===== src/rtl/mem_burst_pkg.sv =====
// Shared types and sizing constants for the burst sequencer.
package mem_burst_pkg;

  localparam int MB_ADDR_W     = 5;
  localparam int MB_DATA_W     = 8;
  localparam int MB_FIFO_DEPTH = 2;
  localparam int MB_FIFO_PTR_W = $clog2(MB_FIFO_DEPTH);
  localparam int MB_FIFO_CNT_W = $clog2(MB_FIFO_DEPTH + 1);

  typedef enum logic [1:0] {
    ST_IDLE,
    ST_WRITE,
    ST_READ
  } state_t;

endpackage


===== src/rtl/mem_burst_seq_if.sv =====
// Command, write-stream, read-stream and memory-side signals of the burst sequencer.
interface mem_burst_seq_if #(
  parameter int ADDR_W = mem_burst_pkg::MB_ADDR_W,
  parameter int DATA_W = mem_burst_pkg::MB_DATA_W
);

  logic              cmd_valid;
  logic              cmd_ready;
  logic              cmd_write;
  logic [ADDR_W-1:0] cmd_addr;
  logic [ADDR_W-1:0] cmd_len;
  logic              wr_valid;
  logic              wr_ready;
  logic [DATA_W-1:0] wr_data;
  logic              rd_valid;
  logic              rd_ready;
  logic [DATA_W-1:0] rd_data;
  logic [ADDR_W-1:0] mem_addr;
  logic              mem_wr;
  logic [DATA_W-1:0] mem_wdata;
  logic [DATA_W-1:0] mem_rdata;

  // Sequencer side
  modport slave (
    input  cmd_valid, cmd_write, cmd_addr, cmd_len,
    input  wr_valid, wr_data, rd_ready, mem_rdata,
    output cmd_ready, wr_ready, rd_valid, rd_data,
    output mem_addr, mem_wr, mem_wdata
  );

  // Environment side (command source, streams, memory)
  modport master (
    output cmd_valid, cmd_write, cmd_addr, cmd_len,
    output wr_valid, wr_data, rd_ready, mem_rdata,
    input  cmd_ready, wr_ready, rd_valid, rd_data,
    input  mem_addr, mem_wr, mem_wdata
  );

endinterface


===== src/rtl/mem_burst_rd_fifo.sv =====
// Small read-return skid FIFO; push and pop may coincide, pop on empty is ignored.
module mem_burst_rd_fifo
  import mem_burst_pkg::*;
#(
  parameter int DATA_W = MB_DATA_W
) (
  input  logic                     clk,
  input  logic                     rst,
  input  logic                     i_push,
  input  logic [DATA_W-1:0]        i_push_data,
  input  logic                     i_pop,
  output logic [MB_FIFO_CNT_W-1:0] o_count,
  output logic                     o_valid,
  output logic [DATA_W-1:0]        o_head
);

  logic [MB_FIFO_DEPTH-1:0][DATA_W-1:0] w_entries;
  logic [MB_FIFO_PTR_W-1:0]             r_wptr;
  logic [MB_FIFO_PTR_W-1:0]             r_rptr;
  logic [MB_FIFO_CNT_W-1:0]             r_count;
  logic                                 w_pop;

  assign w_pop = i_pop && (r_count != '0);

  genvar gi;
  generate
    for (gi = 0; gi < MB_FIFO_DEPTH; gi++) begin : g_entry
      logic [DATA_W-1:0] r_entry;
      always_ff @(posedge clk) begin
        if (rst) begin
          r_entry <= '0;
        end else if (i_push && (r_wptr == MB_FIFO_PTR_W'(gi))) begin
          r_entry <= i_push_data;
        end
      end
      assign w_entries[gi] = r_entry;
    end
  endgenerate

  always_ff @(posedge clk) begin
    if (rst) begin
      r_wptr  <= '0;
      r_rptr  <= '0;
      r_count <= '0;
    end else begin
      if (i_push) r_wptr <= r_wptr + 1'b1;
      if (w_pop)  r_rptr <= r_rptr + 1'b1;
      case ({i_push, w_pop})
        2'b10:   r_count <= r_count + 1'b1;
        2'b01:   r_count <= r_count - 1'b1;
        default: r_count <= r_count;
      endcase
    end
  end

  assign o_count = r_count;
  assign o_valid = (r_count != '0);
  assign o_head  = w_entries[r_rptr];

endmodule


===== src/rtl/mem_burst_seq.sv =====
// Burst command sequencer for a single-port scratch memory with registered read.
// Optional running XOR checksum output when MEM_BURST_CSUM_EN is defined.
module mem_burst_seq
  import mem_burst_pkg::*;
#(
  parameter int ADDR_W = MB_ADDR_W,
  parameter int DATA_W = MB_DATA_W
) (
  input  logic              clk,
  input  logic              rst,
  mem_burst_seq_if.slave    bus,
  output logic              busy,
  output logic              done
`ifdef MEM_BURST_CSUM_EN
  ,
  output logic [DATA_W-1:0] csum
`endif
);

  localparam int CRD_W = MB_FIFO_CNT_W + 1;

  state_t                   r_state;
  logic [ADDR_W-1:0]        r_addr;
  logic [ADDR_W:0]          r_beats;
  logic                     r_inflight;
  logic                     r_done;

  logic                     w_cmd_acc;
  logic                     w_wr_acc;
  logic                     w_issue;
  logic                     w_push;
  logic                     w_pop;
  logic [MB_FIFO_CNT_W-1:0] w_fifo_count;
  logic [CRD_W-1:0]         w_credit;
  logic [CRD_W-1:0]         w_credit_lim;

  assign w_cmd_acc = bus.cmd_valid && (r_state == ST_IDLE);
  assign w_wr_acc  = (r_state == ST_WRITE) && bus.wr_valid;
  assign w_push    = r_inflight;
  assign w_pop     = bus.rd_valid && bus.rd_ready;

  // A same-cycle pop frees a slot, so counting it keeps one read per cycle
  // under continuous rd_ready without ever pushing into a full FIFO.
  assign w_credit     = {1'b0, w_fifo_count} + CRD_W'(r_inflight);
  assign w_credit_lim = CRD_W'(MB_FIFO_DEPTH) + CRD_W'(w_pop);
  assign w_issue      = (r_state == ST_READ) && (r_beats != '0) && (w_credit < w_credit_lim);

  always_ff @(posedge clk) begin
    if (rst) begin
      r_state    <= ST_IDLE;
      r_addr     <= '0;
      r_beats    <= '0;
      r_inflight <= 1'b0;
      r_done     <= 1'b0;
    end else begin
      r_done     <= 1'b0;
      r_inflight <= w_issue;
      case (r_state)
        ST_IDLE: begin
          if (w_cmd_acc) begin
            r_addr  <= bus.cmd_addr;
            r_beats <= {1'b0, bus.cmd_len} + (ADDR_W + 1)'(1);
            r_state <= bus.cmd_write ? ST_WRITE : ST_READ;
          end
        end
        ST_WRITE: begin
          if (w_wr_acc) begin
            r_addr  <= r_addr + 1'b1;
            r_beats <= r_beats - 1'b1;
            if (r_beats == (ADDR_W + 1)'(1)) begin
              r_state <= ST_IDLE;
              r_done  <= 1'b1;
            end
          end
        end
        ST_READ: begin
          if (w_issue) begin
            r_addr  <= r_addr + 1'b1;
            r_beats <= r_beats - 1'b1;
          end else if ((r_beats == '0) && !r_inflight) begin
            r_state <= ST_IDLE;
            r_done  <= 1'b1;
          end
        end
        default: r_state <= ST_IDLE;
      endcase
    end
  end

  mem_burst_rd_fifo #(
    .DATA_W(DATA_W)
  ) u_fifo (
    .clk        (clk),
    .rst        (rst),
    .i_push     (w_push),
    .i_push_data(bus.mem_rdata),
    .i_pop      (bus.rd_ready),
    .o_count    (w_fifo_count),
    .o_valid    (bus.rd_valid),
    .o_head     (bus.rd_data)
  );

  assign bus.cmd_ready = (r_state == ST_IDLE);
  assign bus.wr_ready  = (r_state == ST_WRITE);
  assign bus.mem_wr    = w_wr_acc;
  assign bus.mem_addr  = r_addr;
  assign bus.mem_wdata = bus.wr_data;
  assign busy          = (r_state != ST_IDLE);
  assign done          = r_done;

`ifdef MEM_BURST_CSUM_EN
  logic [DATA_W-1:0] r_csum;

  always_ff @(posedge clk) begin
    if (rst) begin
      r_csum <= '0;
    end else if (w_cmd_acc) begin
      r_csum <= '0;
    end else if (w_wr_acc) begin
      r_csum <= r_csum ^ bus.wr_data;
    end else if (w_push) begin
      r_csum <= r_csum ^ bus.mem_rdata;
    end
  end

  assign csum = r_csum;
`endif

endmodule


===== src/flat_wrapper.sv =====
// flat-port wrapper written by rule: the top's interface ports become plain ports
module mem_burst_seq_flat import mem_burst_pkg::*;
#(
  parameter int ADDR_W = MB_ADDR_W,
  parameter int DATA_W = MB_DATA_W
)
  (clk, rst, busy, done, bus_cmd_valid, bus_cmd_write, bus_cmd_addr, bus_cmd_len, bus_wr_valid, bus_wr_data, bus_rd_ready, bus_mem_rdata, bus_cmd_ready, bus_wr_ready, bus_rd_valid, bus_rd_data, bus_mem_addr, bus_mem_wr, bus_mem_wdata);
  mem_burst_seq_if #(.ADDR_W(ADDR_W), .DATA_W(DATA_W)) bus_i ();
  input  logic clk;
  input  logic rst;
  output logic busy;
  output logic done;
  input wire logic [$bits(bus_i.cmd_valid)-1:0] bus_cmd_valid;
  input wire logic [$bits(bus_i.cmd_write)-1:0] bus_cmd_write;
  input wire logic [$bits(bus_i.cmd_addr)-1:0] bus_cmd_addr;
  input wire logic [$bits(bus_i.cmd_len)-1:0] bus_cmd_len;
  input wire logic [$bits(bus_i.wr_valid)-1:0] bus_wr_valid;
  input wire logic [$bits(bus_i.wr_data)-1:0] bus_wr_data;
  input wire logic [$bits(bus_i.rd_ready)-1:0] bus_rd_ready;
  input wire logic [$bits(bus_i.mem_rdata)-1:0] bus_mem_rdata;
  output wire logic [$bits(bus_i.cmd_ready)-1:0] bus_cmd_ready;
  output wire logic [$bits(bus_i.wr_ready)-1:0] bus_wr_ready;
  output wire logic [$bits(bus_i.rd_valid)-1:0] bus_rd_valid;
  output wire logic [$bits(bus_i.rd_data)-1:0] bus_rd_data;
  output wire logic [$bits(bus_i.mem_addr)-1:0] bus_mem_addr;
  output wire logic [$bits(bus_i.mem_wr)-1:0] bus_mem_wr;
  output wire logic [$bits(bus_i.mem_wdata)-1:0] bus_mem_wdata;
  assign bus_i.cmd_valid = bus_cmd_valid;
  assign bus_i.cmd_write = bus_cmd_write;
  assign bus_i.cmd_addr = bus_cmd_addr;
  assign bus_i.cmd_len = bus_cmd_len;
  assign bus_i.wr_valid = bus_wr_valid;
  assign bus_i.wr_data = bus_wr_data;
  assign bus_i.rd_ready = bus_rd_ready;
  assign bus_i.mem_rdata = bus_mem_rdata;
  assign bus_cmd_ready = bus_i.cmd_ready;
  assign bus_wr_ready = bus_i.wr_ready;
  assign bus_rd_valid = bus_i.rd_valid;
  assign bus_rd_data = bus_i.rd_data;
  assign bus_mem_addr = bus_i.mem_addr;
  assign bus_mem_wr = bus_i.mem_wr;
  assign bus_mem_wdata = bus_i.mem_wdata;
  mem_burst_seq #(.ADDR_W(ADDR_W), .DATA_W(DATA_W)) u_core (.clk(clk), .rst(rst), .bus(bus_i), .busy(busy), .done(done));
endmodule

===== config.mk =====
export PLATFORM = ihp-sg13g2
export DESIGN_NAME = mem_burst_seq_flat
export DESIGN_NICKNAME = d
export VERILOG_FILES = /design/src/rtl/mem_burst_pkg.sv /design/src/rtl/mem_burst_seq_if.sv /design/src/rtl/mem_burst_rd_fifo.sv /design/src/rtl/mem_burst_seq.sv /design/src/flat_wrapper.sv
export SDC_FILE = /design/constraint.sdc
export NUM_CORES = 1
export LEC_CHECK = 0
export ABC_AREA = 1
export BUFFER_PORTS_ARGS = -buffer_cell sg13g2_buf_4
export CAP_MARGIN = 20
export CELL_PAD_IN_SITES_DETAIL_PLACEMENT = 1
export CELL_PAD_IN_SITES_GLOBAL_PLACEMENT = 1
export CORE_UTILIZATION = 44
export CTS_CLUSTER_DIAMETER = 200
export DETAILED_ROUTE_END_ITERATION = 16
export PLACE_DENSITY_LB_ADDON = 0.1
export SLEW_MARGIN = 10
export SYNTH_ARGS = -nofsm -noshare
export SYNTH_HDL_FRONTEND = slang
export SYNTH_SLANG_ARGS = --single-unit
export TNS_END_PERCENT = 30

===== constraint.sdc =====
create_clock -name clk -period 1.85 [get_ports clk]
set_input_delay 0.185 -clock clk [delete_from_list [all_inputs] [get_ports clk]]
set_output_delay 0.185 -clock clk [all_outputs]
set_load 0.01 [all_outputs]

# --- After elaboration in Yosys (flattened, before gate mapping) ---
# Cells that the tools add are included.
totals:
  ff_bits: 35
  latch_bits: 0
  mem_bits_rw: 0
  romBits: 0
  output_inout_bits: 27
  elab_cells: 74
  mem_count: 0
op_classes:
  n_addsub: 9
  n_mul: 0
  div: 0
  order_cmp: 2
  n_eq_ne: 11
  shifts: 0
  n_mux: 23
  bitwise_logic: 1
  reduce_logical: 18
ops:
  columns: ["op", "count"]
  rows:
  - ["$mux 6", 3]
  - ["$pmux 6 s3", 1]
  - ["$mux 8", 2]
  - ["$mux 5", 3]
  - ["$pmux 5 s3", 1]
  - ["$mux 2", 6]
  - ["$logic_and 1x1->1", 8]
  - ["$ne 2x1->1 const B", 4]
  - ["$add 5x1->6 const B", 1]
  - ["$eq 6x1->1 const B", 1]
  - ["$logic_not 6->1", 1]
  - ["$pmux 2 s3", 1]
  - ["$reduce_bool 2->1", 3]
  - ["$reduce_bool 6->1", 1]
  - ["$sub 6x1->6 const B", 1]
  - ["$add 5x1->5 const B", 1]
  - ["$reduce_and 5->1", 1]
  - ["$eq 2x1->1 const B", 2]
  - ["$eq 2x2->1 const B", 2]
  - ["$mux 1", 4]
  - ["$ne 2x2->1 const B", 2]
  - ["$pmux 2 s2", 1]
  - ["$reduce_and 4->1", 1]
  - ["$add 2x1->3", 1]
  - ["11 further kinds", 12]

# --- Longest topological paths before layout ---
# Gate-level depths: netlist (run 1).
depth:
  depth_word: 7
  depth_mapped: 11
  ltp_nobuf: 11

# --- Modules after synthesis ---
# A second synthesis (run 1) with hierarchy kept.
hier_totals:
  cells_unflattened: 265
  hier_area_um2: 3757.6
by_module_without_submodules:
  columns: ["mod", "instances", "cells_each", "area_per_inst_um2"]
  rows:
  - ["mem_burst_seq", 1, 165, 1986.8]
  - ["mem_burst_rd_fifo", 1, 100, 1770.9]

# --- Least setup slack after synthesis (run 1) ---
# Ideal clock, no wire load.
synth_timing:
  path_type: "register to register"
  startpoint: "register u_core.r_state[1]"
  endpoint: "register u_core.r_state[0]"
  setup_ns: 0.120
  arrival_time_ns: 0.823
  required_time_ns: 1.730
  slack_ns: 0.907
  path_stages_with_launch: 8
  path_buffers: 1
  period_less_slack_ns: 0.943
  path_cell_list: "dfrbpq_1 > nor2_2 > a22oi_1 > buf_2 > nand3_1 > nand2_1 > nand2_1 > nor2_1"
synth_between:
  word_cells_on_any_way: 14
  classes_between: "eq/ne: 7; mux: 1; reduce/logical: 6"
synth_lines:
  columns: ["element", "line_no", "text"]
  rows:
  - ["start, declared", "mem_burst_seq.sv:22", "state_t r_state;"]
  - ["start signal, assigned", "mem_burst_seq.sv:63", "r_state <= bus.cmd_write ? ST_WRITE : ST_READ;"]
  - ["$eq 2x1->1 *", null, null]
  - ["net bus_wr_ready", "flat_wrapper.sv:22", "output wire logic [$bits(bus_i.wr_ready)-1:0] bus_wr_ready;"]
  - ["$logic_and 1x1->1", "mem_burst_seq.sv:38", "assign w_wr_acc = (r_state == ST_WRITE) && bus.wr_valid;"]
  - ["$ne 2x1->1 (no line)", null, null]
  - ["$reduce_and 5->1 (no line)", null, null]
# Mark *: on every way through the listed nets, which the timed path passes. The rest lies on a longest branch.
# A chain may end at the register's enable or synchronous reset.

# --- Worst setup path in the final report (run 1) ---
layout_timing:
  startpoint: "register u_core.r_state[1]"
  endpoint: "register u_core.r_addr[1] (netlist: u_core.bus.mem_addr[1])"
layout_between:
  elab_chain_cells: 5
  word_cells_on_any_way: 13
  classes_between: "eq/ne: 5; mux: 1; reduce/logical: 7"
layout_rtl:
  columns: ["element", "line_no", "text"]
  rows:
  - ["$eq 2x2->1", "mem_burst_seq.sv:46, mem_burst_seq.sv:58", null]
  - ["$logic_and 1x1->1 (2 in series)", "mem_burst_seq.sv:46", "assign w_issue = (r_state == ST_READ) && (r_beats != '0) && (w_credit < w_credit_lim);"]
  - ["$ne 2x1->1 (no line)", null, null]
  - ["$reduce_and 4->1 (no line)", null, null]
  - ["end signal, assigned", "mem_burst_seq.sv:61", "r_addr <= bus.cmd_addr;"]
  - ["end signal, assigned", "mem_burst_seq.sv:68", "r_addr <= r_addr + 1'b1;"]
  - ["end signal, assigned", "mem_burst_seq.sv:78", "r_addr <= r_addr + 1'b1;"]
  - ["end, declared", "mem_burst_seq.sv:23", "logic [ADDR_W-1:0] r_addr;"]
# Parallel ways exist; a longest one is shown, timed or not.

==> out/qor_table.md, run 1 <==
| Group | Result | This run |
|:---|:---|:---|
| floorplanning | Num tapcells | 0 |
| placed design | Post-detail-place hpwl | 6320 µm |
| clocking | Cts bufs inserted | 9 |
| critical path | Worst R2R End | u_core.bus.mem_addr[1]$_SDFFE_PP0P_ |
| routing | Length of routed wiring on Metal2 | 4290 µm |
| layout | Number of cells in the finished layout apart from fillers | 356 |
| routing | Residual antenna-violating net count after detailed routing | 0 |
| timing | Final critical-path required period | 1.24 ns |
| routing | Total Routed Length | 7730 µm |
| critical path | Worst-path cell with the longest stage delay | sg13g2_dfrbpq_1 |
| critical path | Register-to-Register Path Depth | 8 |
| timing | Final sum of negative setup slack | 0 ns |
| global routing | Overall overflow remaining after global route | 0 |
| layout | Final design area excluding fillers | 0.00472 mm² |
| routing | Detailed-route wire length per cell | 21.7 µm |
| timing | Final critical-path share of the clock period | 66.9% |
| timing | Endpoints failing setup | 0 |
| min path | Hold/Removal Path Class | input port to flop |
| critical path | Required time of the critical path | 1.95 ns |
| routing | Top layer in use | Metal4 |
| layout | Fraction of layout instances using a drive strength above 1 | 19.7% |
| routing | Number of DRC violations after detailed-routing iteration 0 | 75 |
| critical path | Worst Setup End Kind | flop |
| critical path | Startpoint kind of the worst setup timing path | flop |
| placed design | Total instance count after detailed placement | 342 |
| synth | Post-synth top cells | sg13g2_nand2_1, sg13g2_dfrbpq_1, sg13g2_nor2_1 |
| synth | Area of the mapped netlist | 0.00375 mm² |
| run status | Status | finished clean |
| floorplanning | I/O pin total | 59 |
| clocking | Number of clock sinks | 35 |
| timing | Worst-margin pin slew | 0.274 ns |
| timing | Max Clock Skew | 0.00503 ns |
| clocking | Post_cts resized | 0 |
| layout | Layout overhead on the synthesized area | 26.0% |
| clocking | Post-CTS setup buffer count | 0 |
| clocking | CTS tree | built |
| critical path | End of the critical path | u_core.bus.mem_addr[1]$_SDFFE_PP0P_ |
| layout | Antenna Cells | 0 |
| synth | Largest area contributor in the synthesized netlist | sg13g2_dfrbpq_1 |
| floorplanning | Die Y-Extent | 127 µm |
| clocking | Reg clk slew, reported paths | 0.04 ns |
| synth | Ys Warns | 1 |
| routing | Drt pass-1 iters | 4 |
| job | Number of max-cap violations | 0 |
| layout | Total number of nets in the final design | 385 |
| synth | Number of unique standard cell types used by synthesis | 25 |
| routing | Metal4 Routed Length | 78 µm |
| floorplanning | Die area | 0.0162 mm² |
| timing | Headroom to the max-slew limit | 89.1% |
| synth | Gate count of the mapped netlist | 269 |
| synth | Leading cell type by number of instances after synthesis | sg13g2_nand2_1 |
| clocking | Root buf cell | sg13g2_buf_4 |
| critical path | Critical register-to-register path startpoint | u_core.r_state[1]$_SDFFE_PP0P_ |
| routing | Detailed-route DRC error count | 0 |
| critical path | Category of the critical setup timing path | flop to flop |
| timing | Maximum frequency from static timing analysis | 808 MHz |
| global routing | Global-route total usage across every layer | 7.03% |
| critical path | Largest driver fanout on the critical path | 7 |
| floorplanning | Die W | 127 µm |
| critical path | Flop2flop setup slack | 0.61 ns |
| floorplanning | Core footprint | 0.00832 mm² |
| routing | Routed length on Metal3 | 3360 µm |
| clocking | Source-to-sink clock delay at the later pin of the worst-skew pair | 0.22 ns |
| global routing | Maximum number of pins on one net before global-route repair | 9 |
| synth | Sequential cell area fraction in the yosys report | 45.7% |
| timing | Pins over their fanout limit | 0 |
| global routing | Number of global-route vias before repair | 2015 |
| synth | Post-synthesis average cell area | 13.9 µm² |
| critical path | Worst-path cell chain | nand2_2 -> inv_1 -> nor2_1 -> buf_1 -> nand2_1 -> o21ai_1 -> nand3_1 -> a21oi_2 |
| synth | Top flip-flop cell by instance count after synthesis | sg13g2_dfrbpq_1 |
| routing | Count of vias placed by the detailed router | 1836 |
| critical path | Peak per-stage delay on the critical path | 0.24 ns |
| timing | Hold violation count in the final report | 0 |
| timing | Setup repair after global routing missed its margin | false |
| synth | Portion of synthesized cell area occupied by the leading cell type | 45.7% |
| placed design | Final estimated routing congestion in global placement | 0.495 |
| floorplanning | Std cell rows | 24 |
| power and ir drop | Static power due to leakage | 211 nW |
| critical path | Worst setup path startpoint | u_core.r_state[1]$_SDFFE_PP0P_ |
| placed design | Cell Area, Placed | 0.00457 mm² |
| power and ir drop | IR Drop Worst-Case VDD | 0.00578 V |
| placed design | Count of buffers from port buffering | 42 |
| routing | Mean number of vias per cell | 5.16 |
| floorplanning | Starting density of the core | 45.1% |
| synth | #FFs+latches synth | 35 |
| timing | Final max-slew violation count | 0 |
| global routing | Global-route wire length before repair | 12500 µm |
| clocking | # H-tree levels | 3 |
| global routing | Antenna violations before repair | 0 |
| power and ir drop | Power per standard cell area | 631 mW/mm² |
| critical path | Arrival time of data at the critical path endpoint | 1.34 ns |
| clocking | CTS hold repair buffers | 0 |
| synth | Most area-consuming cells after synthesis | sg13g2_dfrbpq_1, sg13g2_nand2_1, sg13g2_a21oi_1 |
| clocking | Buffers from clock root to sink, at most | 2 |
-- where the power goes --
part / internal (W) / switching, W / total (W)
logic: 0.000526 / 0.000660 / 0.00119
registers: 0.00130 / 0.000124 / 0.00142
clock network: 0.000186 / 0.000187 / 0.000374
total: 0.00201 / 0.000972 / 0.00298
-- how the worst min path moves through the flow --
| stage | startpoint | to | cells past startpoint |
|---|---|---|---|
| 2_1_floorplan | rst | u_core.bus.mem_addr[1]$_SDFFE_PP0P_ | 1 |
| 3_3_place_gp | u_core.u_fifo.r_rptr$_SDFFE_PP0P_ | u_core.u_fifo.r_rptr$_SDFFE_PP0P_ | 1 |
| 3_5_place_dp | u_core.u_fifo.r_rptr$_SDFFE_PP0P_ | u_core.u_fifo.r_rptr$_SDFFE_PP0P_ | 1 |
| 4_1_cts | rst | u_core.bus.mem_addr[1]$_SDFFE_PP0P_ | 2 |
| 5_1_grt | rst | u_core.bus.mem_addr[1]$_SDFFE_PP0P_ | 2 |
| 6_report | rst | u_core.bus.mem_addr[1]$_SDFFE_PP0P_ | 2 |
-- layout by cell type, fill, tap and decap left out, types with 8 or more instances in the layout --
cell type        Yosys  final
sg13g2_inv_1        27     32
sg13g2_nor2_1       29     29
sg13g2_nor2b_1       8      8
sg13g2_buf_4         2     51
sg13g2_nand3_1      13     13
sg13g2_o21ai_1      22     22
sg13g2_buf_1        12     13
sg13g2_a21oi_1      28     28
sg13g2_tiehi         1     35
sg13g2_nand2_1      43     43
sg13g2_mux2_1        8      8
sg13g2_dfrbpq_1     35     35
-- sequential cells by signal, summed over array words and instances (netlist names) --
signal                         flops
u_core.u_fifo.g_entry.r_entry     16
u_core.u_fifo.r_wptr               1
u_core.r_inflight                  1
u_core.done                        1
u_core.u_fifo.o_count              2
u_core.u_fifo.r_rptr               1
u_core.bus.mem_addr                5
u_core.r_state                     2
u_core.r_beats                     6
-- metrics by stage --
step / total power (W) / worst slack (ns) / hold WS, ns / utilization [%]
6_report: 0.00298 / 0.613 / 0.118 / 56.8
5_1_grt: 0.00321 / 0.453 / 0.101 / 56.8
4_1_cts: 0.00302 / 0.580 / 0.113 / 56.8
3_5_place_dp: 0.00264 / 0.594 / 0.320 / 54.9
3_3_place_gp: 0.00261 / 0.604 / 0.297 / 54.9
2_1_floorplan: 0.00219 / 0.907 / 0.235 / -
-- cell type report --
type | instances | area (µm²)
Fill cell | 608 | 3590
Clock buffer | 9 | 131
Clock inverter | 5 | 27.2
Inverter | 30 | 176
Tie cell | 35 | 254
Sequential cell | 35 | 1710
Timing Repair Buffer | 55 | 704
Multi-Input combinational cell | 187 | 1720
-- critical path: cells and delay by family (launching register included) --
kind                   cells  cell delay (ns)
AND/OR/NAND/NOR            4             0.50
AO/OA/AOI/OAI              2             0.14
buffers and inverters      2             0.24
flip-flops                 1             0.24
-- per-layer routing --
layer   track usage, %  up-vias
Metal5               0        -
Metal2            17.8      802
Metal3            11.1       10
Metal1               -     1024
Metal4               0        0
-- kinds of logic (layout without fill, tap and decap cells) --
logic type / after synthesis / after routing / synth area share [%]
other: 1 / 35 / 0.194
AOI/OAI and AO/OA: 54 / 54 / 13.5
DFF: 35 / 35 / 45.7
buffers and inverters: 46 / 99 / 8.27
and+or+nand+nor: 119 / 119 / 26.1
xor gates and xnor gates: 6 / 6 / 2.32
muxes: 8 / 8 / 3.87
(Power assumes the default switching activity.)
==> inputs of run 2 (changes only) <==
- ABC_AREA: 1 -> 0
- CORE_UTILIZATION: 44 -> 42
- clock period: 1.85 -> 1.3 ns (I/O delays scaled with it)
==> run 2 against run 1 <==
  * Global-route usage fell by 0.064 points
  * Clock-buffer cell count did not move
  * Total power fell by 14%
  * Critical path type unchanged
  * First-iteration DRC count rose by 25%
  * Non-clock buffer count rose by 8
  * Via count rose by 4.6%
  * Clock skew rose by 0.00092 ns
  * Synthesized cell count fell by 4.8%
==> out/qor_table.md, run 2 <==
| Group | Result | This run |
|:---|:---|:---|
| clocking | Buffers from clock root to sink, at most | 2 |
| clocking | Root buf cell | sg13g2_buf_4 |
| routing | Number of DRC violations after detailed-routing iteration 0 | 94 |
| min path | Hold/Removal Path Class | input port to flop |
| power and ir drop | Static power due to leakage | 226 nW |
| critical path | Crit path buffers/inverters | 1 |
| layout | Number of flip-flops in the largest register | 16 |
| synth | Largest area contributor in the synthesized netlist | sg13g2_dfrbpq_1 |
| layout | Number of cells in the finished layout apart from fillers | 346 |
| critical path | Critical register-to-register path startpoint | u_core.r_beats[4]$_SDFFE_PP0P_ |
| power and ir drop | Sequential share of power | 61.8% |
| critical path | Crit-path leading delay family | compound AO/OA/AOI/OAI gates |
| critical path | Worst R2R End | u_core.bus.mem_addr[3]$_SDFFE_PP0P_ |
| floorplanning | Die W | 130 µm |
| floorplanning | Die Y-Extent | 130 µm |
| layout | Commonest non-fill, non-tap cell in the layout | sg13g2_nand2_1 |
| synth | Top flip-flop cell by instance count after synthesis | sg13g2_dfrbpq_1 |
| routing | Detailed-route DRC error count | 0 |
| routing | Total Routed Length | 8090 µm |
| synth | Sequential cell area fraction in the yosys report | 45.0% |
| layout | Fraction of the core area covered by cells at the end of the flow | 55.9% |
| timing | Maximum frequency from static timing analysis | 829 MHz |
| synth | Ys Warns | 1 |
| critical path | Peak per-stage delay on the critical path | 0.22 ns |
| layout | Sequential standard cell area | 0.00171 mm² |
| layout | Final design area excluding fillers | 0.00479 mm² |
| critical path | Register-to-Register Path Depth | 6 |
| power and ir drop | Switching power total | 0.000556 W |
| clocking | Reg clk slew, reported paths | 0.04 ns |
| floorplanning | Die area | 0.0170 mm² |
| job | Number of max-cap violations | 0 |
| placed design | Post-detail-place hpwl | 6370 µm |
| power and ir drop | Clock power frac | 20.8% |
| global routing | Metal3 Usage GRT | 10.2% |
| timing | Final critical-path required period | 1.21 ns |
| run status | Status | finished clean |
| layout | Total number of nets in the final design | 375 |
| critical path | Arrival time of data at the critical path endpoint | 1.32 ns |
| timing | Worst-margin pin slew | 0.344 ns |
| synth | Number of unique standard cell types used by synthesis | 29 |
| critical path | Flop2flop setup slack | 0.09 ns |
| synth | #FFs+latches synth | 35 |
| clocking | Source-to-sink clock delay at the later pin of the worst-skew pair | 0.23 ns |
| power and ir drop | Combinational cell fraction of total power | 17.4% |
| global routing | Overall overflow remaining after global route | 0 |
| synth | Most area-consuming cells after synthesis | sg13g2_dfrbpq_1, sg13g2_nand2_1, sg13g2_a21oi_1 |
| placed design | Count of buffers from port buffering | 42 |
| timing | Hold violation count in the final report | 0 |
| critical path | Largest driver fanout on the critical path | 7 |
| power and ir drop | IR Drop Worst-Case VDD | 0.00777 V |
| synth | Leading cell type by number of instances after synthesis | sg13g2_nand2_1 |
| clocking | # H-tree levels | 3 |
| global routing | Global-route wire length before repair | 13200 µm |
| floorplanning | Starting density of the core | 44.4% |
| layout | Count of fill cells added during filler insertion | 614 |
| global routing | Maximum number of pins on one net before global-route repair | 9 |
| synth | Gate count of the mapped netlist | 256 |
| timing | Pins over their fanout limit | 0 |
| min path | Worst Hold Depth | 2 |
| global routing | Number of global-route vias before repair | 2124 |
| power and ir drop | Internal power consumption | 0.00201 W |
| layout | Multi-input combinational cell area | 0.00185 mm² |
| layout | Antenna Cells | 0 |
| placed design | Final estimated routing congestion in global placement | 0.472 |
| routing | Mean number of vias per cell | 5.55 |
| synth | Post-synthesis average cell area | 14.9 µm² |
| min path | Origin of the worst min-delay path | rst |
| synth | Post-synth top cells | sg13g2_nand2_1, sg13g2_dfrbpq_1, sg13g2_a21oi_1 |
| floorplanning | I/O pin total | 59 |
| timing | Endpoints failing setup | 0 |
| timing | Headroom to the max-slew limit | 86.3% |
| global routing | Global-route total usage across every layer | 6.96% |
| layout | Fraction of layout instances using a drive strength above 1 | 16.2% |
| clocking | Cts bufs inserted | 9 |
| global routing | Metal4 layer usage reported by global route | 0.0548% |
| synth | Area of the mapped netlist | 0.00381 mm² |
| layout | Commonest non-fill, non-tap cells in the layout | sg13g2_nand2_1, sg13g2_buf_4, sg13g2_dfrbpq_1, sg13g2_tiehi, sg13g2_a21oi_1 |
| global routing | Highest-utilization routing layer at the global route stage | Metal2 |
| critical path | Worst Setup End Kind | flop |
| timing | Max Clock Skew | 0.00594 ns |
| routing | Detailed-route wire length per cell | 23.4 µm |
| placed design | Cell Area, Placed | 0.00463 mm² |
| timing | Final sum of negative setup slack | 0 ns |
| timing | Final max-slew violation count | 0 |
| timing | Setup repair after global routing missed its margin | false |
| critical path | Required time of the critical path | 1.41 ns |
| placed design | Total instance count after detailed placement | 332 |
| synth | Portion of synthesized cell area occupied by the leading cell type | 45.0% |
| global routing | Metal2 capacity usage during global routing | 18.7% |
| routing | Drt pass-1 iters | 4 |
| floorplanning | Std cell rows | 24 |
| critical path | Worst-path cell with the longest stage delay | sg13g2_dfrbpq_1 |
| clocking | Number of clock sinks | 35 |
| power and ir drop | Power per standard cell area | 536 mW/mm² |
| power and ir drop | Switch share | 21.7% |
| routing | Count of vias placed by the detailed router | 1920 |
| floorplanning | Num tapcells | 0 |
| min path | Endpoint, Worst Hold | u_core.bus.mem_addr[0]$_SDFFE_PP0P_ |
| timing | Final critical-path share of the clock period | 92.8% |
| timing | Worst hold margin | 0.0621 ns |
| floorplanning | Core footprint | 0.00858 mm² |
| global routing | Antenna violations before repair | 0 |
| routing | Residual antenna-violating net count after detailed routing | 0 |
| critical path | Worst-path cell chain | nor4_2 -> a21oi_2 -> o21ai_1 -> buf_1 -> a21oi_1 -> a21o_1 |
| critical path | Category of the critical setup timing path | flop to flop |
| layout | Top register by number of flip-flops | u_core.u_fifo.g_entry.r_entry |
| clocking | CTS tree | built |
| clocking | CTS hold repair buffers | 0 |
| critical path | Startpoint kind of the worst setup timing path | flop |
| layout | Layout overhead on the synthesized area | 25.8% |
[run 2: cell type report]
class	count	share of cell area, %
repair buffers	63	15.9
clock buffers	9	2.73
clock inverters	5	0.568
flip-flops and latches	35	35.8
tie cells	35	5.30
inverters	9	1.02
multi-input cells	190	38.7
[run 2: kinds of logic after synthesis]
| family | Yosys count | share of synthesized area (%) |
|---|---|---|
| AOI/OAI and AO/OA | 69 | 18.2 |
| other | 1 | 0.190 |
| DFF | 35 | 45.0 |
| xor gates and xnor gates | 8 | 3.05 |
| buffers and inverters | 30 | 6.33 |
| and+or+nand+nor | 104 | 22.9 |
| muxes | 9 | 4.29 |
[run 2: routing by layer]
layer,wire length (µm),vias to the layer above
Metal5,0,-
Metal4,189,0
Metal3,3300,26
Metal2,4590,854
Metal1,-,1040
[run 2: through the flow]
stage | power (W) | setup slack (ns)
finish | 0.00257 | 0.0938
global route | 0.00269 | 0.0128
CTS | 0.00258 | 0.0741
detailed placement | 0.00205 | 0.0942
global placement | 0.00204 | 0.150
floorplan | 0.00188 | 0.288
[run 2: how the worst max path moves through the flow]
stage,startpoint,to,slack (ns),depth (start not counted)
6_report,u_core.r_beats[4]$_SDFFE_PP0P_,u_core.bus.mem_addr[3]$_SDFFE_PP0P_,0.09,6
5_1_grt,u_core.r_beats[4]$_SDFFE_PP0P_,u_core.bus.mem_addr[2]$_SDFFE_PP0P_,0.01,6
4_1_cts,u_core.r_beats[2]$_SDFFE_PP0P_,u_core.r_beats[2]$_SDFFE_PP0P_,0.07,6
3_5_place_dp,u_core.r_beats[2]$_SDFFE_PP0P_,u_core.r_beats[2]$_SDFFE_PP0P_,0.09,6
3_3_place_gp,u_core.r_beats[1]$_SDFFE_PP0P_,u_core.r_beats[2]$_SDFFE_PP0P_,0.15,6
2_1_floorplan,u_core.r_inflight$_SDFF_PP0_,u_core.r_beats[0]$_SDFFE_PP0P_,0.29,7
[run 2: repair_timing]
item / CTS / global route
setup endpoints to repair: 0 / 8
resized for setup: 0 / 2
setup buffers: 0 / 0
[run 2: power groups by stage]
stage	combinational, W	clock, W	sequential (W)
6_report	0.000446	0.000535	0.00159
5_1_grt	0.000495	0.000597	0.00159
3_5_place_dp	0.000441	0	0.00161
4_1_cts	0.000443	0.000552	0.00159
2_1_floorplan	0.000284	0	0.00159
3_3_place_gp	0.000434	0	0.00160
==> inputs of run 3 (changes only) <==
- GPL_TIMING_DRIVEN: default -> 0
==> run 3 against run 2 <==
  * Critical path depth increased by 4
  * Clock power grew 2%
  * Utilization is 4.2 points higher
  * First-iteration DRC count grew 27%
  * Non-clock buffer count grew 28
  * Critical endpoint is now u_core.bus.mem_addr[4]$_SDFFE_PP0P_
==> out/qor_table.md, run 3 (synthesis gave the netlist of run 2 again) <==
| Group | Result | This run |
|:---|:---|:---|
| floorplanning | Std cell rows | 24 |
| clocking | Cts bufs inserted | 9 |
| critical path | Largest driver fanout on the critical path | 8 |
| global routing | Overall overflow remaining after global route | 0 |
| clocking | CTS hold repair buffers | 0 |
| layout | Number of cells in the finished layout apart from fillers | 374 |
| floorplanning | Num tapcells | 0 |
| layout | Total number of nets in the final design | 403 |
| routing | Number of DRC violations after detailed-routing iteration 0 | 119 |
| layout | Top register by number of flip-flops | u_core.u_fifo.g_entry.r_entry |
| routing | Detailed-route wire length per cell | 24.5 µm |
| layout | Sequential standard cell area | 0.00171 mm² |
| placed design | Final estimated routing congestion in global placement | 0.523 |
| min path | Hold/Removal Path Class | input port to flop |
| global routing | Global-route wire length before repair | 14200 µm |
| power and ir drop | Total design power | 0.00265 W |
| timing | Worst-margin pin slew | 0.360 ns |
| critical path | Worst Setup End Kind | flop |
| routing | Mean number of vias per cell | 5.52 |
| clocking | Root buf cell | sg13g2_buf_4 |
| floorplanning | Starting density of the core | 44.4% |
| timing | Hold violation count in the final report | 0 |
| routing | Drt pass-1 iters | 4 |
| clocking | # H-tree levels | 3 |
| timing | Max Clock Skew | 0.0113 ns |
| clocking | Source-to-sink clock delay at the later pin of the worst-skew pair | 0.23 ns |
| routing | Metal4 Routed Length | 159 µm |
| layout | Layout overhead on the synthesized area | 35.3% |
| clocking | Number of clock sinks | 35 |
| timing | Final critical-path share of the clock period | 95.0% |
| placed design | Total instance count after detailed placement | 353 |
| floorplanning | Die area | 0.0170 mm² |
| layout | Commonest non-fill, non-tap cell in the layout | sg13g2_buf_4 |
| placed design | Post-detail-place hpwl | 7050 µm |
| layout | Antenna Cells | 0 |
| global routing | Number of global-route vias before repair | 2225 |
| placed design | Count of buffers from port buffering | 49 |
| clocking | Reg clk slew, reported paths | 0.05 ns |
| layout | Fraction of layout instances using a drive strength above 1 | 20.1% |
| global routing | Maximum number of pins on one net before global-route repair | 9 |
| power and ir drop | IR Drop Worst-Case VDD | 0.00761 V |
| global routing | Global-route total usage across every layer | 7.49% |
| routing | Detailed-route DRC error count | 0 |
| timing | Endpoints failing setup | 0 |
| job | Number of max-cap violations | 0 |
| floorplanning | Die Y-Extent | 130 µm |
| routing | Length of routed wiring on Metal2 | 5310 µm |
| routing | Count of vias placed by the detailed router | 2064 |
| timing | Final critical-path required period | 1.23 ns |
| global routing | Antenna violations before repair | 0 |
| clocking | CTS tree | built |
| power and ir drop | Static power due to leakage | 205 nW |
| timing | Maximum frequency from static timing analysis | 810 MHz |
| routing | Routed length on Metal3 | 3680 µm |
| critical path | Arrival time of data at the critical path endpoint | 1.33 ns |
| floorplanning | Die W | 130 µm |
| routing | Top layer in use | Metal4 |
| timing | Setup repair after global routing missed its margin | true |
| critical path | Category of the critical setup timing path | flop to flop |
| timing | Headroom to the max-slew limit | 85.6% |
| layout | Number of flip-flops in the largest register | 16 |
| timing | Final max-slew violation count | 0 |
| critical path | Startpoint kind of the worst setup timing path | flop |
| layout | Commonest non-fill, non-tap cells in the layout | sg13g2_buf_4, sg13g2_nand2_1, sg13g2_dfrbpq_1, sg13g2_tiehi, sg13g2_buf_1 |
| timing | Pins over their fanout limit | 0 |
| power and ir drop | Power per standard cell area | 514 mW/mm² |
| routing | Total Routed Length | 9150 µm |
| floorplanning | I/O pin total | 59 |
| routing | Residual antenna-violating net count after detailed routing | 0 |
| run status | Status | finished clean |
| critical path | Required time of the critical path | 1.40 ns |
| clocking | Buffers from clock root to sink, at most | 2 |
| floorplanning | Core footprint | 0.00858 mm² |
| layout | Count of fill cells added during filler insertion | 601 |
| layout | Multi-input combinational cell area | 0.00187 mm² |
==> run 3: changes by cell type in the layout (fill, tap and decap cells not counted), moves of 3 or more <==
cell          previous run  this run
sg13g2_buf_1            20        32
sg13g2_buf_4            51        58
sg13g2_buf_2             1         6
sg13g2_buf_8             0         3
==> run 3: layer usage <==
metal | global-route usage [%] | up-vias
Metal5 | 0 | -
Metal4 | 0 | 0
Metal3 | 10.9 | 36
Metal2 | 20.3 | 933
Metal1 | - | 1095
==> run 3: metrics by stage <==
step	area (µm²)	hold WS [ns]	setup TNS (ns)	worst slack, ns	util [%]
floorplan	4060	0.236	0	0.288	-
global placement	4770	0.286	0	0.119	55.6
detailed placement	4870	0.291	-1.11	-0.197	56.8
CTS	5070	0.0629	0	0.00537	59.1
global route	5150	0.0508	-0.0537	-0.0214	60.1
finish	5150	0.0675	0	0.0654	60.1
==> run 3: area by class of cell <==
type	count	area share [%]
clock inverters	5	0.528
clock buffers	9	2.53
multi-input cells	190	36.2
plain buffers	20	3.27
flip-flops and latches	35	33.3
tie cells	35	4.93
repair buffers	71	18.3
inverters	9	0.950
==> run 3: power breakdown <==
group | internal, W | switching, W
logic | 0.000250 | 0.000271
clock network | 0.000265 | 0.000280
registers | 0.00154 | 0.0000427
total | 0.00206 | 0.000594
==> run 3: critical path, stage by stage, from the launching register on <==
cell and delay [ns]:
sg13g2_dfrbpq_1 0.18, sg13g2_buf_2 0.08, sg13g2_buf_2 0.11, sg13g2_nor2_1 0.11, sg13g2_a21oi_2 0.09, sg13g2_o21ai_1 0.06
sg13g2_buf_2 0.12, sg13g2_buf_8 0.09, sg13g2_buf_1 0.08, sg13g2_a22oi_1 0.07, sg13g2_o21ai_1 0.11
==> run 3: path summary, 6_finish.rpt <==
| path | start | end | slack (ns) | cells after the start |
|---|---|---|---|---|
| max | u_core.r_beats[0]$_SDFFE_PP0P_ | u_core.bus.mem_addr[4]$_SDFFE_PP0P_ | 0.07 | 10 |
| min | bus_mem_rdata[5] | u_core.u_fifo.g_entry[0].r_entry[5]$_SDFFE_PP0P_ | 0.07 | 3 |
| min reg2reg | u_core.u_fifo.g_entry[1].r_entry[2]$_SDFFE_PP0P_ | u_core.u_fifo.g_entry[1].r_entry[2]$_SDFFE_PP0P_ | 0.30 | 2 |
| max reg2reg | u_core.r_beats[0]$_SDFFE_PP0P_ | u_core.bus.mem_addr[4]$_SDFFE_PP0P_ | 0.07 | 10 |
==> run 3: repair_timing <==
item,CTS,global route
setup buffers,2,6
pin swaps,5,9
endpoints found under the setup margin,9,10
resized for setup,7,9
